This run uses the IHP SG13G2 PDK with a modified .lib file. The gates' delay, capacitance and power values were changed, so the results differ from those of the original IHP SG13G2. The other PDK files (.lef, .gds, wire RC) are unchanged.

===== src/rtl/bus_ram_responder.sv =====
// Bus responder: word-addressed RAM plus control registers, programmable grant delay,
// 1-cycle registered read data, saturating write counter with level watermark interrupt.
module bus_ram_responder #(
  parameter int DEPTH     = 64,
  parameter int GRANT_DLY = 1
) (
  input  logic        clk,
  input  logic        reset,
  input  logic        M_req,
  input  logic        M_wr,
  input  logic [7:0]  M_address,
  input  logic [31:0] M_dout,
  output logic        M_grant,
  output logic [31:0] M_din,
  output logic        interrupt
);

  localparam int AW = $clog2(DEPTH);
  localparam logic [7:0] ADDR_STATUS = 8'h40;
  localparam logic [7:0] ADDR_WMARK  = 8'h4A;
  localparam logic [7:0] ADDR_IRQ_EN = 8'h4B;
  localparam logic [7:0] ADDR_CLEAR  = 8'h4C;
  localparam logic [7:0] RAM_LIMIT   = 8'(DEPTH);

  typedef enum logic [1:0] {
    ST_IDLE,
    ST_WAIT,
    ST_GRANTED
  } state_t;

  state_t      r_state;
  state_t      w_state_nxt;
  logic [3:0]  r_wait_cnt;
  logic [3:0]  w_wait_cnt_nxt;
  logic        r_grant;

  logic [31:0] r_mem [DEPTH];
  logic [7:0]  r_wcnt;
  logic [7:0]  r_wmark;
  logic        r_irq_en;
  logic        r_irq;
  logic [31:0] r_din;

  logic          w_access;
  logic          w_wr_acc;
  logic          w_rd_acc;
  logic          w_ram_hit;
  logic [AW-1:0] w_ram_idx;
  logic          w_irq_pending;
  logic [31:0]   w_rd_dat;

  // ---------------- grant FSM ----------------
  always_ff @(posedge clk) begin
    if (reset) begin
      r_state    <= ST_IDLE;
      r_wait_cnt <= 4'd0;
      r_grant    <= 1'b0;
    end else begin
      r_state    <= w_state_nxt;
      r_wait_cnt <= w_wait_cnt_nxt;
      r_grant    <= (w_state_nxt == ST_GRANTED);
    end
  end

  always_comb begin
    w_state_nxt    = r_state;
    w_wait_cnt_nxt = r_wait_cnt;
    if (!M_req) begin
      w_state_nxt = ST_IDLE;
    end else begin
      case (r_state)
        ST_IDLE: begin
          if (GRANT_DLY == 0) begin
            w_state_nxt = ST_GRANTED;
          end else begin
            w_state_nxt    = ST_WAIT;
            w_wait_cnt_nxt = 4'(GRANT_DLY - 1);
          end
        end
        ST_WAIT: begin
          if (r_wait_cnt == 4'd0) begin
            w_state_nxt = ST_GRANTED;
          end else begin
            w_wait_cnt_nxt = r_wait_cnt - 4'd1;
          end
        end
        default: w_state_nxt = r_state;
      endcase
    end
  end

  assign M_grant = r_grant;

  // ---------------- access decode ----------------
  // A reset edge never performs an access, even if grant was still high.
  assign w_access  = M_req & r_grant & ~reset;
  assign w_wr_acc  = w_access & M_wr;
  assign w_rd_acc  = w_access & ~M_wr;
  assign w_ram_hit = (M_address < RAM_LIMIT);
  assign w_ram_idx = M_address[AW-1:0];

  assign w_irq_pending = (r_wmark != 8'd0) && (r_wcnt >= r_wmark);

  always_comb begin
    w_rd_dat = 32'h0;
    if (w_ram_hit) begin
      w_rd_dat = r_mem[w_ram_idx];
    end else begin
      case (M_address)
        ADDR_STATUS: w_rd_dat = {23'b0, w_irq_pending, r_wcnt};
        ADDR_WMARK:  w_rd_dat = {24'b0, r_wmark};
        ADDR_IRQ_EN: w_rd_dat = {31'b0, r_irq_en};
        default:     w_rd_dat = 32'h0;
      endcase
    end
  end

  // ---------------- storage ----------------
  always_ff @(posedge clk) begin
    if (w_wr_acc && w_ram_hit) begin
      r_mem[w_ram_idx] <= M_dout;
    end
  end

  always_ff @(posedge clk) begin
    if (reset) begin
      r_wcnt   <= 8'd0;
      r_wmark  <= 8'd0;
      r_irq_en <= 1'b0;
      r_irq    <= 1'b0;
      r_din    <= 32'h0;
    end else begin
      if (w_wr_acc && (M_address == ADDR_WMARK)) begin
        r_wmark <= M_dout[7:0];
      end
      if (w_wr_acc && (M_address == ADDR_IRQ_EN)) begin
        r_irq_en <= M_dout[0];
      end
      if (w_wr_acc && (M_address == ADDR_CLEAR)) begin
        r_wcnt <= 8'd0;
      end else if (w_wr_acc && w_ram_hit && (r_wcnt != 8'hFF)) begin
        r_wcnt <= r_wcnt + 8'd1;
      end
      if (w_rd_acc) begin
        r_din <= w_rd_dat;
      end
      // Sampled from current register state, so it lags the triggering write by one edge.
      r_irq <= r_irq_en & w_irq_pending;
    end
  end

  assign M_din     = r_din;
  assign interrupt = r_irq;

endmodule


===== config.mk =====
export PLATFORM = ihp-sg13g2
export DESIGN_NAME = bus_ram_responder
export DESIGN_NICKNAME = d
export VERILOG_FILES = /design/src/rtl/bus_ram_responder.sv
export SDC_FILE = /design/constraint.sdc
export NUM_CORES = 2
export LEC_CHECK = 0
export ABC_AREA = 1
export BUFFER_PORTS_ARGS = -buffer_cell sg13g2_buf_2
export CORE_MARGIN = 25
export CORE_UTILIZATION = 60
export DETAILED_ROUTE_END_ITERATION = 10
export LIB_FILES = /design/modified/sg13g2_stdcell_typ_1p20V_25C.lib
export PLACE_DENSITY = 0.78
export SETUP_SLACK_MARGIN = 0.1
export SLEW_MARGIN = 20
export SYNTH_ARGS = -nofsm -noshare
export SYNTH_HDL_FRONTEND = slang
export SYNTH_SLANG_ARGS = --single-unit

===== constraint.sdc =====
create_clock -name clk -period 3.1 [get_ports clk]
set_input_delay 0.775 -clock clk [delete_from_list [all_inputs] [get_ports clk]]
set_output_delay 0.775 -clock clk [all_outputs]
set_load 0.05 [all_outputs]

===== ihp-sg13g2_excerpts/config.mk =====
# Some lines of ihp-sg13g2/config.mk
# The design's config.mk overrides what is set with ?=.
export DONT_USE_CELLS += \
sg13g2_lgcp_1 \
sg13g2_sighold \
sg13g2_slgcp_1 \
sg13g2_dfrbp_2
export IO_PLACER_V ?= Metal2
export IO_PLACER_H ?= Metal3
export MIN_ROUTING_LAYER    ?= Metal2
export MAX_ROUTING_LAYER    ?= Metal5

===== ihp-sg13g2_excerpts/tech.lef =====
# Some lines of ihp-sg13g2/lef/sg13g2_tech.lef
LAYER Metal2
  TYPE ROUTING ;
  DIRECTION VERTICAL ;
  PITCH 0.48 ;
  WIDTH 0.20 ;
END Metal2
LAYER Metal3
  TYPE ROUTING ;
  DIRECTION HORIZONTAL ;
  PITCH 0.42 ;
  WIDTH 0.20 ;
END Metal3
LAYER Metal4
  TYPE ROUTING ;
  DIRECTION VERTICAL ;
  PITCH 0.48 ;
  WIDTH 0.20 ;
END Metal4
LAYER Metal5
  TYPE ROUTING ;
  DIRECTION HORIZONTAL ;
  PITCH 0.42 ;
  WIDTH 0.20 ;
END Metal5
# Some lines of ihp-sg13g2/lef/sg13g2_stdcell.lef
SITE CoreSite
  CLASS CORE ;
  SIZE 0.48 BY 3.78 ;
END CoreSite

===== ihp-sg13g2_excerpts/setRC.tcl =====
# Some lines of ihp-sg13g2/setRC.tcl
# kohm/um and pF/um, for estimates until the routed wires are extracted.
set_layer_rc -layer Metal2 -resistance 2.53519E-03 -capacitance 1.69121E-04
set_layer_rc -layer Metal3 -resistance 1.54329E-03 -capacitance 1.82832E-04
set_layer_rc -layer Metal4 -resistance 6.31424E-04 -capacitance 1.66454E-04
set_layer_rc -layer Metal5 -resistance 6.84051E-04 -capacitance 8.57431E-05
set_wire_rc -signal -resistance 2.07259E-03 -capacitance 1.73072E-04
set_wire_rc -clock -resistance 2.48603E-03 -capacitance 1.44812E-04

===== ihp-sg13g2_excerpts/modified/cells.lib =====
/* Modified .lib (not the original IHP SG13G2 values) */
/* Excerpt of the modified library that the flow read. Cells: for some kinds of gate, the type with
   the most instances after synthesis. Some cells of the worst setup path after synthesis are
   included. Some of that path's arcs have their delay table, with only the index points near the
   path's slews and loads. Where several tables fit an arc's edges, the slowest sets its delay;
   tables that set no delay on this path are left out. Further tables are examples, with their first
   few index points only. Everything else is left out. */
/* /design/modified/sg13g2_stdcell_typ_1p20V_25C.lib (modified) */
library (sg13g2_stdcell_typ_1p20V_25C) {
  delay_model : table_lookup;
  capacitive_load_unit (1,pf);
  leakage_power_unit : "1pW";
  time_unit : "1ns";
  voltage_unit : "1V";
  nom_voltage : 1.2;
  power_lut_template (POWER_7x7ds1) {
    variable_1 : input_transition_time;
    variable_2 : total_output_net_capacitance;
  }
  lu_table_template (TIMING_DELAY_7x7ds1) {
    variable_1 : input_net_transition;
    variable_2 : total_output_net_capacitance;
  }
  power_lut_template (passive_POWER_7x1ds1) {
    variable_1 : input_transition_time;
  }
  cell (sg13g2_a21oi_1) {
    area : 9.072;
    cell_leakage_power : 137.372;
    pin (Y) {
      direction : "output";
      function : "!((A1*A2)+B1)";
    }
    pin (A1) {
      direction : "input";
      capacitance : 0.00334545;
      rise_capacitance : 0.00331437;
      fall_capacitance : 0.00337653;
    }
    pin (A2) {
      direction : "input";
      capacitance : 0.00338493;
      rise_capacitance : 0.00343636;
      fall_capacitance : 0.00333351;
    }
    pin (B1) {
      direction : "input";
      capacitance : 0.0031949;
      rise_capacitance : 0.00327317;
      fall_capacitance : 0.00311665;
    }
  }
  cell (sg13g2_a221oi_1) {
    area : 14.5152;
    pin (Y) {
      direction : "output";
      function : "!((A1*A2)+(B1*B2)+C1)";
      timing () {
        related_pin : "C1";
        timing_sense : negative_unate;
        timing_type : combinational;
        when : "(!A1 * !A2 * B1 * !B2)";
        cell_fall (TIMING_DELAY_7x7ds1) {
          index_1 ("0.0186, 0.0966");
          index_2 ("0.001, 0.0234");
          values ( \
            "0.0407691, 0.124188", \
            "0.0813988, 0.199652" \
          );
        }
      }
    }
    pin (A1) {
      direction : "input";
      capacitance : 0.00329287;
      rise_capacitance : 0.00326479;
      fall_capacitance : 0.00332095;
    }
    pin (A2) {
      direction : "input";
      capacitance : 0.00333274;
      rise_capacitance : 0.00338634;
      fall_capacitance : 0.00327915;
    }
    pin (B1) {
      direction : "input";
      capacitance : 0.00324623;
      rise_capacitance : 0.00323699;
      fall_capacitance : 0.00325546;
    }
    pin (B2) {
      direction : "input";
      capacitance : 0.00335285;
      rise_capacitance : 0.00342463;
      fall_capacitance : 0.00328109;
    }
    pin (C1) {
      direction : "input";
      capacitance : 0.00317005;
      rise_capacitance : 0.00325604;
      fall_capacitance : 0.00308406;
    }
  }
  cell (sg13g2_and2_1) {
    area : 9.072;
    cell_leakage_power : 158.251;
    pin (X) {
      direction : "output";
      function : "(A*B)";
      timing () {
        related_pin : "A";
        timing_sense : positive_unate;
        timing_type : combinational;
        cell_rise (TIMING_DELAY_7x7ds1) {
          index_1 ("0.0186, 0.0966");
          index_2 ("0.001, 0.0234, 0.039");
          values ( \
            "0.0841978, 0.171554, 0.227057", \
            "0.125079, 0.213671, 0.269077" \
          );
        }
      }
    }
    pin (A) {
      direction : "input";
      capacitance : 0.00292394;
      rise_capacitance : 0.00292603;
      fall_capacitance : 0.00292185;
    }
    pin (B) {
      direction : "input";
      capacitance : 0.00291654;
      rise_capacitance : 0.00297792;
      fall_capacitance : 0.00285515;
    }
  }
  cell (sg13g2_buf_8) {
    area : 23.5872;
    cell_leakage_power : 630.348;
    pin (X) {
      direction : "output";
      function : "A";
      timing () {
        related_pin : "A";
        timing_sense : positive_unate;
        timing_type : combinational;
        cell_rise (TIMING_DELAY_7x7ds1) {
          index_1 ("0.0186, 0.0966");
          index_2 ("0.001, 0.1872");
          values ( \
            "0.0960971, 0.221383", \
            "0.161127, 0.288435" \
          );
        }
      }
    }
    pin (A) {
      direction : "input";
      capacitance : 0.00736657;
      rise_capacitance : 0.00748961;
      fall_capacitance : 0.00724354;
    }
  }
  cell (sg13g2_dfrbpq_1) {
    area : 48.9888;
    cell_leakage_power : 464.57;
    pin (Q) {
      direction : "output";
      function : "IQ";
      timing () {
        related_pin : "CLK";
        timing_sense : non_unate;
        timing_type : rising_edge;
        cell_rise (TIMING_DELAY_7x7ds1) {
          index_1 ("0.0186, 0.0966, 0.174");
          index_2 ("0.001, 0.0234");
          values ( \
            "0.254789, 0.361136", \
            "0.316029, 0.423314", \
            "0.35787, 0.464957" \
          );
        }
      }
    }
    pin (CLK) {
      direction : "input";
      capacitance : 0.00299125;
      rise_capacitance : 0.0032069;
      fall_capacitance : 0.00273967;
      internal_power () {
        rise_power (passive_POWER_7x1ds1) {
          index_1 ("0.0186, 0.0966");
          values ( \
            "0.0086165, 0.00831519" \
          );
        }
      }
    }
    pin (D) {
      direction : "input";
      capacitance : 0.00153319;
      rise_capacitance : 0.00152229;
      fall_capacitance : 0.0015441;
    }
    pin (RESET_B) {
      direction : "input";
      capacitance : 0.00549359;
      rise_capacitance : 0.00550432;
      fall_capacitance : 0.00548465;
    }
    ff (IQ,IQN) {
      clear : "RESET_B'";
      clocked_on : "CLK";
      next_state : "D";
    }
  }
  cell (sg13g2_inv_1) {
    area : 5.4432;
    cell_leakage_power : 61.7431;
    pin (Y) {
      direction : "output";
      function : "!(A)";
      timing () {
        related_pin : "A";
        timing_sense : negative_unate;
        timing_type : combinational;
        cell_rise (TIMING_DELAY_7x7ds1) {
          index_1 ("0.0186, 0.0966");
          index_2 ("0.001, 0.0234");
          values ( \
            "0.0345487, 0.142627", \
            "0.0669201, 0.213997" \
          );
        }
      }
    }
    pin (A) {
      direction : "input";
      capacitance : 0.00344094;
      rise_capacitance : 0.00350304;
      fall_capacitance : 0.00337885;
    }
  }
  cell (sg13g2_nand2_1) {
    area : 7.2576;
    cell_leakage_power : 108.057;
    pin (Y) {
      direction : "output";
      function : "!(A*B)";
      internal_power () {
        related_pin : "B";
        rise_power (POWER_7x7ds1) {
          index_1 ("0.0186, 0.0966");
          index_2 ("0.001, 0.0234");
          values ( \
            "0.00164961, 0.00177438", \
            "0.0015206, 0.00165926" \
          );
        }
      }
    }
    pin (A) {
      direction : "input";
      capacitance : 0.00349198;
      rise_capacitance : 0.00354244;
      fall_capacitance : 0.00344151;
    }
    pin (B) {
      direction : "input";
      capacitance : 0.00360353;
      rise_capacitance : 0.0037462;
      fall_capacitance : 0.00346084;
    }
  }
  cell (sg13g2_nand2_2) {
    area : 10.8864;
    pin (Y) {
      direction : "output";
      function : "!(A*B)";
      timing () {
        related_pin : "A";
        timing_sense : negative_unate;
        timing_type : combinational;
        cell_fall (TIMING_DELAY_7x7ds1) {
          index_1 ("0.0186, 0.0966, 0.174");
          index_2 ("0.001, 0.0468, 0.078");
          values ( \
            "0.0310901, 0.143905, 0.218383", \
            "0.0545039, 0.190271, 0.265654", \
            "0.0677145, 0.230544, 0.310551" \
          );
        }
      }
    }
    pin (A) {
      direction : "input";
      capacitance : 0.00676586;
      rise_capacitance : 0.00687791;
      fall_capacitance : 0.00665383;
    }
    pin (B) {
      direction : "input";
      capacitance : 0.00691289;
      rise_capacitance : 0.0072023;
      fall_capacitance : 0.00662348;
    }
  }
  cell (sg13g2_nor2_1) {
    area : 7.2576;
    cell_leakage_power : 87.8989;
    pin (Y) {
      direction : "output";
      function : "!(A+B)";
    }
    pin (A) {
      direction : "input";
      capacitance : 0.00395288;
      rise_capacitance : 0.00391583;
      fall_capacitance : 0.00398993;
    }
    pin (B) {
      direction : "input";
      capacitance : 0.00379478;
      rise_capacitance : 0.0038906;
      fall_capacitance : 0.00369894;
    }
  }
  cell (sg13g2_nor2_2) {
    area : 10.8864;
    pin (Y) {
      direction : "output";
      function : "!(A+B)";
      timing () {
        related_pin : "B";
        timing_sense : negative_unate;
        timing_type : combinational;
        cell_rise (TIMING_DELAY_7x7ds1) {
          index_1 ("0.0186, 0.0966, 0.174");
          index_2 ("0.039, 0.0648");
          values ( \
            "0.191367, 0.290085", \
            "0.237501, 0.33691", \
            "0.280401, 0.382548" \
          );
        }
      }
    }
    pin (A) {
      direction : "input";
      capacitance : 0.00754432;
      rise_capacitance : 0.00748488;
      fall_capacitance : 0.00760375;
    }
    pin (B) {
      direction : "input";
      capacitance : 0.00728562;
      rise_capacitance : 0.00747646;
      fall_capacitance : 0.00709476;
    }
  }
  cell (sg13g2_o21ai_1) {
    area : 9.072;
    cell_leakage_power : 132.972;
    pin (Y) {
      direction : "output";
      function : "!((A1+A2)*B1)";
      timing () {
        related_pin : "B1";
        timing_sense : negative_unate;
        timing_type : combinational;
        when : "(!A1 * A2)";
        cell_rise (TIMING_DELAY_7x7ds1) {
          index_1 ("0.0186, 0.0966");
          index_2 ("0.001, 0.0234");
          values ( \
            "0.0293567, 0.116327", \
            "0.055991, 0.164927" \
          );
        }
      }
      internal_power () {
        related_pin : "B1";
        rise_power (POWER_7x7ds1) {
          index_1 ("0.0186, 0.0966, 0.174");
          index_2 ("0.001, 0.0234");
          values ( \
            "0.00107021, 0.00139475", \
            "0.000973288, 0.00124559", \
            "0.00106699, 0.00115418" \
          );
        }
      }
    }
    pin (A1) {
      direction : "input";
      capacitance : 0.00313554;
      rise_capacitance : 0.00322169;
      fall_capacitance : 0.0030494;
    }
    pin (A2) {
      direction : "input";
      capacitance : 0.00310676;
      rise_capacitance : 0.00328061;
      fall_capacitance : 0.0029329;
    }
    pin (B1) {
      direction : "input";
      capacitance : 0.00298496;
      rise_capacitance : 0.00306865;
      fall_capacitance : 0.00290127;
    }
  }
  cell (sg13g2_tiehi) {
    area : 7.2576;
    cell_leakage_power : 34.8397;
    pin (L_HI) {
      direction : "output";
      function : "1";
    }
  }
  cell (sg13g2_xnor2_1) {
    area : 14.5152;
    cell_leakage_power : 169.447;
    pin (Y) {
      direction : "output";
      function : "!(A^B)";
      timing () {
        related_pin : "A";
        timing_sense : non_unate;
        timing_type : combinational;
        cell_rise (TIMING_DELAY_7x7ds1) {
          index_1 ("0.0186, 0.0966");
          index_2 ("0.001, 0.0234, 0.039");
          values ( \
            "0.0712589, 0.244204, 0.362015", \
            "0.107339, 0.286344, 0.404631" \
          );
        }
      }
    }
    pin (A) {
      direction : "input";
      capacitance : 0.00612775;
      rise_capacitance : 0.00616393;
      fall_capacitance : 0.00609157;
    }
    pin (B) {
      direction : "input";
      capacitance : 0.00554626;
      rise_capacitance : 0.00556947;
      fall_capacitance : 0.00552304;
    }
  }
}

Results with the modified .lib:
* The excerpt's cells in the synthesized netlist
** Instances and area
- nand2_1 :: count 3612, area 26214.5 µm²
- o21ai_1 :: count 3333, area 30237.0 µm²
- dfrbpq_1 :: count 2105, area 103121.4 µm²
- inv_1 :: count 973, area 5296.2 µm²
- nor2_1 :: count 668, area 4848.1 µm²
- buf_8 :: count 399, area 9411.3 µm²
- a21oi_1 :: count 107, area 970.7 µm²
- nand2_2 :: count 92, area 1001.5 µm²
- nor2_2 :: count 11, area 119.8 µm²
- a221oi_1 :: count 8, area 116.1 µm²
- and2_1 :: count 4, area 36.3 µm²
- xnor2_1 :: count 1, area 14.5 µm²
- tiehi :: count 1, area 7.3 µm²
- other types (19) :: count 786, area 9607.2 µm²
- all cells :: count 12100, area 191001.9 µm²

* Slew, load and delay along the worst setup path after synthesis
No wires, ideal clock.
** Launch
- Path kind :: input port to flip-flop
- Input arrival :: 0.7750 ns
** Arc by arc
- buf_8 :: arc A -> X, edge in and out rise -> rise, slew at the input 0.0000 ns, fanout 2, output load 0.0286 pF, cell delay 0.0991 ns, arrival at the output 0.8741 ns
- buf_16 :: arc A -> X, edge in and out rise -> rise, slew at the input 0.0462 ns, fanout 9, output load 0.0591 pF, cell delay 0.1391 ns, arrival at the output 1.0132 ns
- nand2_2 :: arc A -> Y, edge in and out rise -> fall, slew at the input 0.0512 ns, fanout 4, output load 0.0205 pF, cell delay 0.0930 ns, arrival at the output 1.1062 ns
- nor2_2 :: arc B -> Y, edge in and out fall -> rise, slew at the input 0.0852 ns, fanout 3, output load 0.0435 pF, cell delay 0.2482 ns, arrival at the output 1.3544 ns
- buf_16 :: arc A -> X, edge in and out rise -> rise, slew at the input 0.2596 ns, fanout 10, output load 0.0809 pF, cell delay 0.2659 ns, arrival at the output 1.6203 ns
- buf_16 :: arc A -> X, edge in and out rise -> rise, slew at the input 0.0758 ns, fanout 10, output load 0.0468 pF, cell delay 0.1596 ns, arrival at the output 1.7798 ns
- buf_16 :: arc A -> X, edge in and out rise -> rise, slew at the input 0.0483 ns, fanout 10, output load 0.0651 pF, cell delay 0.1429 ns, arrival at the output 1.9227 ns
- nand3_1 :: arc C -> Y, edge in and out rise -> fall, slew at the input 0.0538 ns, fanout 1, output load 0.0029 pF, cell delay 0.0901 ns, arrival at the output 2.0129 ns
- o21ai_1 :: arc B1 -> Y, edge in and out fall -> rise, slew at the input 0.0796 ns, fanout 1, output load 0.0035 pF, cell delay 0.0620 ns, arrival at the output 2.0749 ns
- nand2_1 :: arc A -> Y, edge in and out rise -> fall, slew at the input 0.0940 ns, fanout 1, output load 0.0067 pF, cell delay 0.0903 ns, arrival at the output 2.1652 ns
- inv_2 :: arc A -> Y, edge in and out fall -> rise, slew at the input 0.0698 ns, fanout 1, output load 0.0033 pF, cell delay 0.0544 ns, arrival at the output 2.2196 ns
- a221oi_1 :: arc C1 -> Y, edge in and out rise -> fall, slew at the input 0.0407 ns, fanout 1, output load 0.0066 pF, cell delay 0.0757 ns, arrival at the output 2.2953 ns
- nand2_2 :: arc B -> Y, edge in and out fall -> rise, slew at the input 0.2391 ns, fanout 1, output load 0.0069 pF, cell delay 0.0939 ns, arrival at the output 2.3892 ns
- nand2_2 :: arc A -> Y, edge in and out rise -> fall, slew at the input 0.0716 ns, fanout 1, output load 0.0034 pF, cell delay 0.0537 ns, arrival at the output 2.4429 ns
- inv_1 :: arc A -> Y, edge in and out fall -> rise, slew at the input 0.0369 ns, fanout 1, output load 0.0015 pF, cell delay 0.0449 ns, arrival at the output 2.4878 ns
** End of the path
- Arrival time :: 2.4878 ns
- Required time :: 2.9055 ns
- Path slack :: 0.4178 ns

Results with the modified .lib:
==> impl_metrics.yaml <==
pwr:
  logic_gate_share_of_total_power_pct: 3.7
  static-leakage-power_uw: 5.30
  max-vdd-ir-drop_v: 0.0120
  flop_pwr_share_pct: 60.0
  part_of_the_power_in_the_clock_network_pct: 36.3
  power.internal_uw: 37600
  powerDensity_mw_per_mm2: 212
  switchingPower_uw: 10000
  switching_share_pct: 21.0
die:
  placement_rows: 148
  n_tap_cell: 0
  core-area_mm2: 0.315
  die-area_mm2: 0.377
  floorplan.die.width_um: 614
  initial_utilization_pct: 60.6
  ioPinCount: 78
  height_of_the_die_um: 614
placement:
  dp_slack_ns: -1.37
  numPlacedInstances: 15300
  finalWeightedCongestion: 0.520
  numPortBuffers: 77
  placed_area_mm2: 0.206
  dp_hpwl_mm: 357
worst_setup_path:
  critical_path.max_fanout: 7
  rrSetupSlack_ns: 0.14
  setup.worst_path.start_class: "primary input"
  reg2regPathDepth: 11
  criticalPathCategory: "in2reg"
  cp.required_ns: 3.70
  reg2reg_from: "M_grant$_SDFF_PP0_"
  cp-startpoint: "M_address[2]"
  worstPathArrival_ns: 3.73
  crit_path_end_kind: "register"
  critical_path.reg2reg.endpoint: "r_mem[44][4]$_DFFE_PP_"
grt:
  globalRoute.totalOverflow: 0
  largest_net_degree_at_the_start_of_global_routing: 17
  grt_first_pass_wirelength_mm: 678
  globalRouteTotalUtil_pct: 15.3
  grt_pass1_vias: 88700
  antenna_violations_before_repair: 5
detailed_routing:
  wl_metal4_mm: 47.2
  wire_per_inst_um: 29.7
  number_of_search_and_repair_iterations_in_the_first_detailed_routing_pass: 5
  drc: 0
  drt-initial-drc-count: 8171
  wl_metal2_mm: 220
  detail-route-antenna-nets: 0
  detailroute.wirelength.metal3_mm: 197
  drt-vias-per-instance: 6.03
  detailroute.via_count: 94600
  finalWirelength_mm: 466
timing:
  worst-slew-pin-transition_ns: 1.47
  final_slew_violations: 0
  final-setup-viol-count: 2
  clock_skew_ns: 0.0379
  grt_setup_unrepaired: "yes"
  hold_viol_final: 0
  timing.max_slew.rel_slack_pct: 41.2
  timing.setup.tns_ns: -0.0355
  fanout_violations: 1
  holdWs_ns: 0.288
  postLayoutSetupSlackWorst_ns: -0.0293
  fmax_mhz: 320
  min_period_ns: 3.13
  timing.final.crit_share_pct: 101
run_status:
  run_status: "complete, but fails checks"
  failed_checks: "max-fanout violations, negative setup slack"
logic_synthesis:
  synth_area_per_cell_um2: 15.8
  synth-seq-area-share_pct: 54.0
  synthesized_area_mm2: 0.191
  synthesized_netlist_cell_count: 12100
  ys_seq_elements: 2105
  synthDistinctLibCells: 32
  synth_warnings: 1
layout:
  area.sequential_mm2: 0.103
  final_area_mm2: 0.224
  layoutNonFillerInstCount: 15700
  multi_input_area_mm2: 0.0646
  layout-area-overhead-vs-synth_pct: 17.3
  num-fill-cells: 14200
  nNetsFinal: 15700
  layout-drive-gt1-share_pct: 9.96
clock_network:
  max-clock-path-buffers: 4
  cts_htree_levels: 6
  cts_num_sinks: 2105
  clk_pin_slew_ns: 0.04
  cts_hold_buf: 0
  cts_tree: "built"
  clock_latency_late_sink_ns: 0.83
  cell_at_the_root_of_the_clock_tree: "buf_16"
  tritoncts_buffer_count: 345
run:
  max_cap_viol_count: 0
min_path:
  min_from: "M_dout[27]"
  worstHoldPathCells: 3
  min-delay-path-class: "in2reg"
  hold_end: "r_mem[0][27]$_DFFE_PP_"
critical path, stage by stage:
cell and delay, ns:
buf_2 0.21, buf_1 0.28, nor2_2 0.09, buf_2 0.22
buf_8 0.23, buf_2 0.26, buf_1 0.32, nand2_1 0.08
o21ai_1 0.07, nor2_1 0.17, nand2_1 0.15, nand2_1 0.07
nand2_1 0.22, nor2_1 0.14, nand2_1 0.14, nand2_1 0.09
nand2_2 0.07, nand2_2 0.05, inv_1 0.09
routing by layer:
metal	share of wire [%]	global-route usage, %	vias to the layer above
Metal2	47	36.9	43900
Metal5	0.45	0.184	-
Metal3	42	23.5	5235
Metal4	10	1.92	103
Metal1	-	-	45300
layout make-up:
| cell class | instances | share of cell area, % |
|---|---|---|
| Antenna cell | 3 | 0.00729 |
| Clock buffer | 371 | 7.50 |
| Inverter | 989 | 2.43 |
| Multi-Input combinational cell | 7930 | 28.8 |
| Sequential cell | 2105 | 46.0 |
| Tie cell | 2105 | 6.82 |
| Timing Repair Buffer | 2198 | 8.40 |
metrics by stage:
| step | total power, uW | utilization (%) |
|---|---|---|
| floorplan | 30000 | - |
| global placement | 30600 | 65.3 |
| detailed placement | 30600 | 65.3 |
| CTS | 47300 | 70.8 |
| global route | 48500 | 71.1 |
| finish | 47600 | 71.1 |
state kept, by name, summed over array words and instances (netlist names):
register,cells
r_wait_cnt,4
r_mem,2048
r_wmark,8
r_irq_en,1
r_state,2
interrupt,1
M_din,32
M_grant,1
r_wcnt,8
power groups by stage:
stage | Combinational, uW | Clock (uW) | Sequential [uW]
after floorplan | 1050 | 0 | 29000
after global placement | 1600 | 0 | 29000
after detailed placement | 1620 | 0 | 29000
after CTS | 1650 | 17100 | 28500
after global routing | 1930 | 18100 | 28500
final | 1770 | 17300 | 28500
Yosys cell counts:
library cell | instances | share of area (%)
nand2_1 | 3612 | 14
o21ai_1 | 3333 | 16
dfrbpq_1 | 2105 | 54
inv_1 | 973 | 2.8
nor2_1 | 668 | 2.5
buf_8 | 399 | 4.9
buf_4 | 256 | 1.9
buf_1 | 255 | 0.97
buf_2 | 124 | 0.59
a21oi_1 | 107 | 0.51
nand2_2 | 92 | 0.52
buf_16 | 41 | 0.97
nand3_1 | 39 | 0.19
nand2b_1 | 19 | 0.090
nand4_1 | 15 | 0.085
nor3_1 | 12 | 0.057
nor2_2 | 11 | 0.063
inv_2 | 9 | 0.034
a221oi_1 | 8 | 0.061
inv_4 | 6 | 0.034
and2_1 | 4 | 0.019
nor4_1 | 2 | 0.011
a21o_1 | 1 | 0.0066
a22oi_1 | 1 | 0.0057
and3_1 | 1 | 0.0066
and3_2 | 1 | 0.0066
inv_8 | 1 | 0.0095
nor2b_1 | 1 | 0.0047
nor2b_2 | 1 | 0.0066
nor3_2 | 1 | 0.0085
tiehi | 1 | 0.0038
xnor2_1 | 1 | 0.0076
cell families (layout without fill, tap and decap cells):
kind of cell	count (synthesis)	count (layout)	synth area share (%)
flip-flops	2105	2105	54.0
other	1	2108	0.00380
AND/OR/NAND/NOR	4479	4479	17.3
AO/OA/AOI/OAI	3450	3450	16.4
XOR/XNOR	1	1	0.00760
buffers and inverters	2064	3558	12.3
cell usage in the layout (no fill, tap or decap), drive strengths merged:
master | Yosys | layout
xnor2 | 1 | 1
nand3 | 39 | 39
nor3 | 13 | 13
dfrbpq | 2105 | 2105
nor4 | 2 | 2
buf | 1075 | 2569
o21ai | 3333 | 3333
a22oi | 1 | 1
nand4 | 15 | 15
nand2 | 3704 | 3704
a221oi | 8 | 8
and2 | 4 | 4
nand2b | 19 | 19
inv | 989 | 989
a21o | 1 | 1
and3 | 2 | 2
a21oi | 107 | 107
tiehi | 1 | 2105
antennanp | 0 | 3
nor2b | 2 | 2
nor2 | 679 | 679
how the worst max path moves through the flow:
stage / endpoint / cells past startpoint
3_5_place_dp: M_din[14]$_SDFFE_PP0P_ / 19
2_1_floorplan: M_din[0]$_SDFFE_PP0P_ / 15
5_1_grt: M_din[0]$_SDFFE_PP0P_ / 18
4_1_cts: M_din[22]$_SDFFE_PP0P_ / 19
6_report: M_din[0]$_SDFFE_PP0P_ / 19
3_3_place_gp: M_din[14]$_SDFFE_PP0P_ / 19
timing repair:
item                                    4_1_cts  5_1_grt
pin swaps                                     4        8
setup buffers                                 0       12
endpoints found under the setup margin      428      797
hold endpoints to repair                      0        0
resized for setup                           110      188
Power figures use the tool's default switching activity.
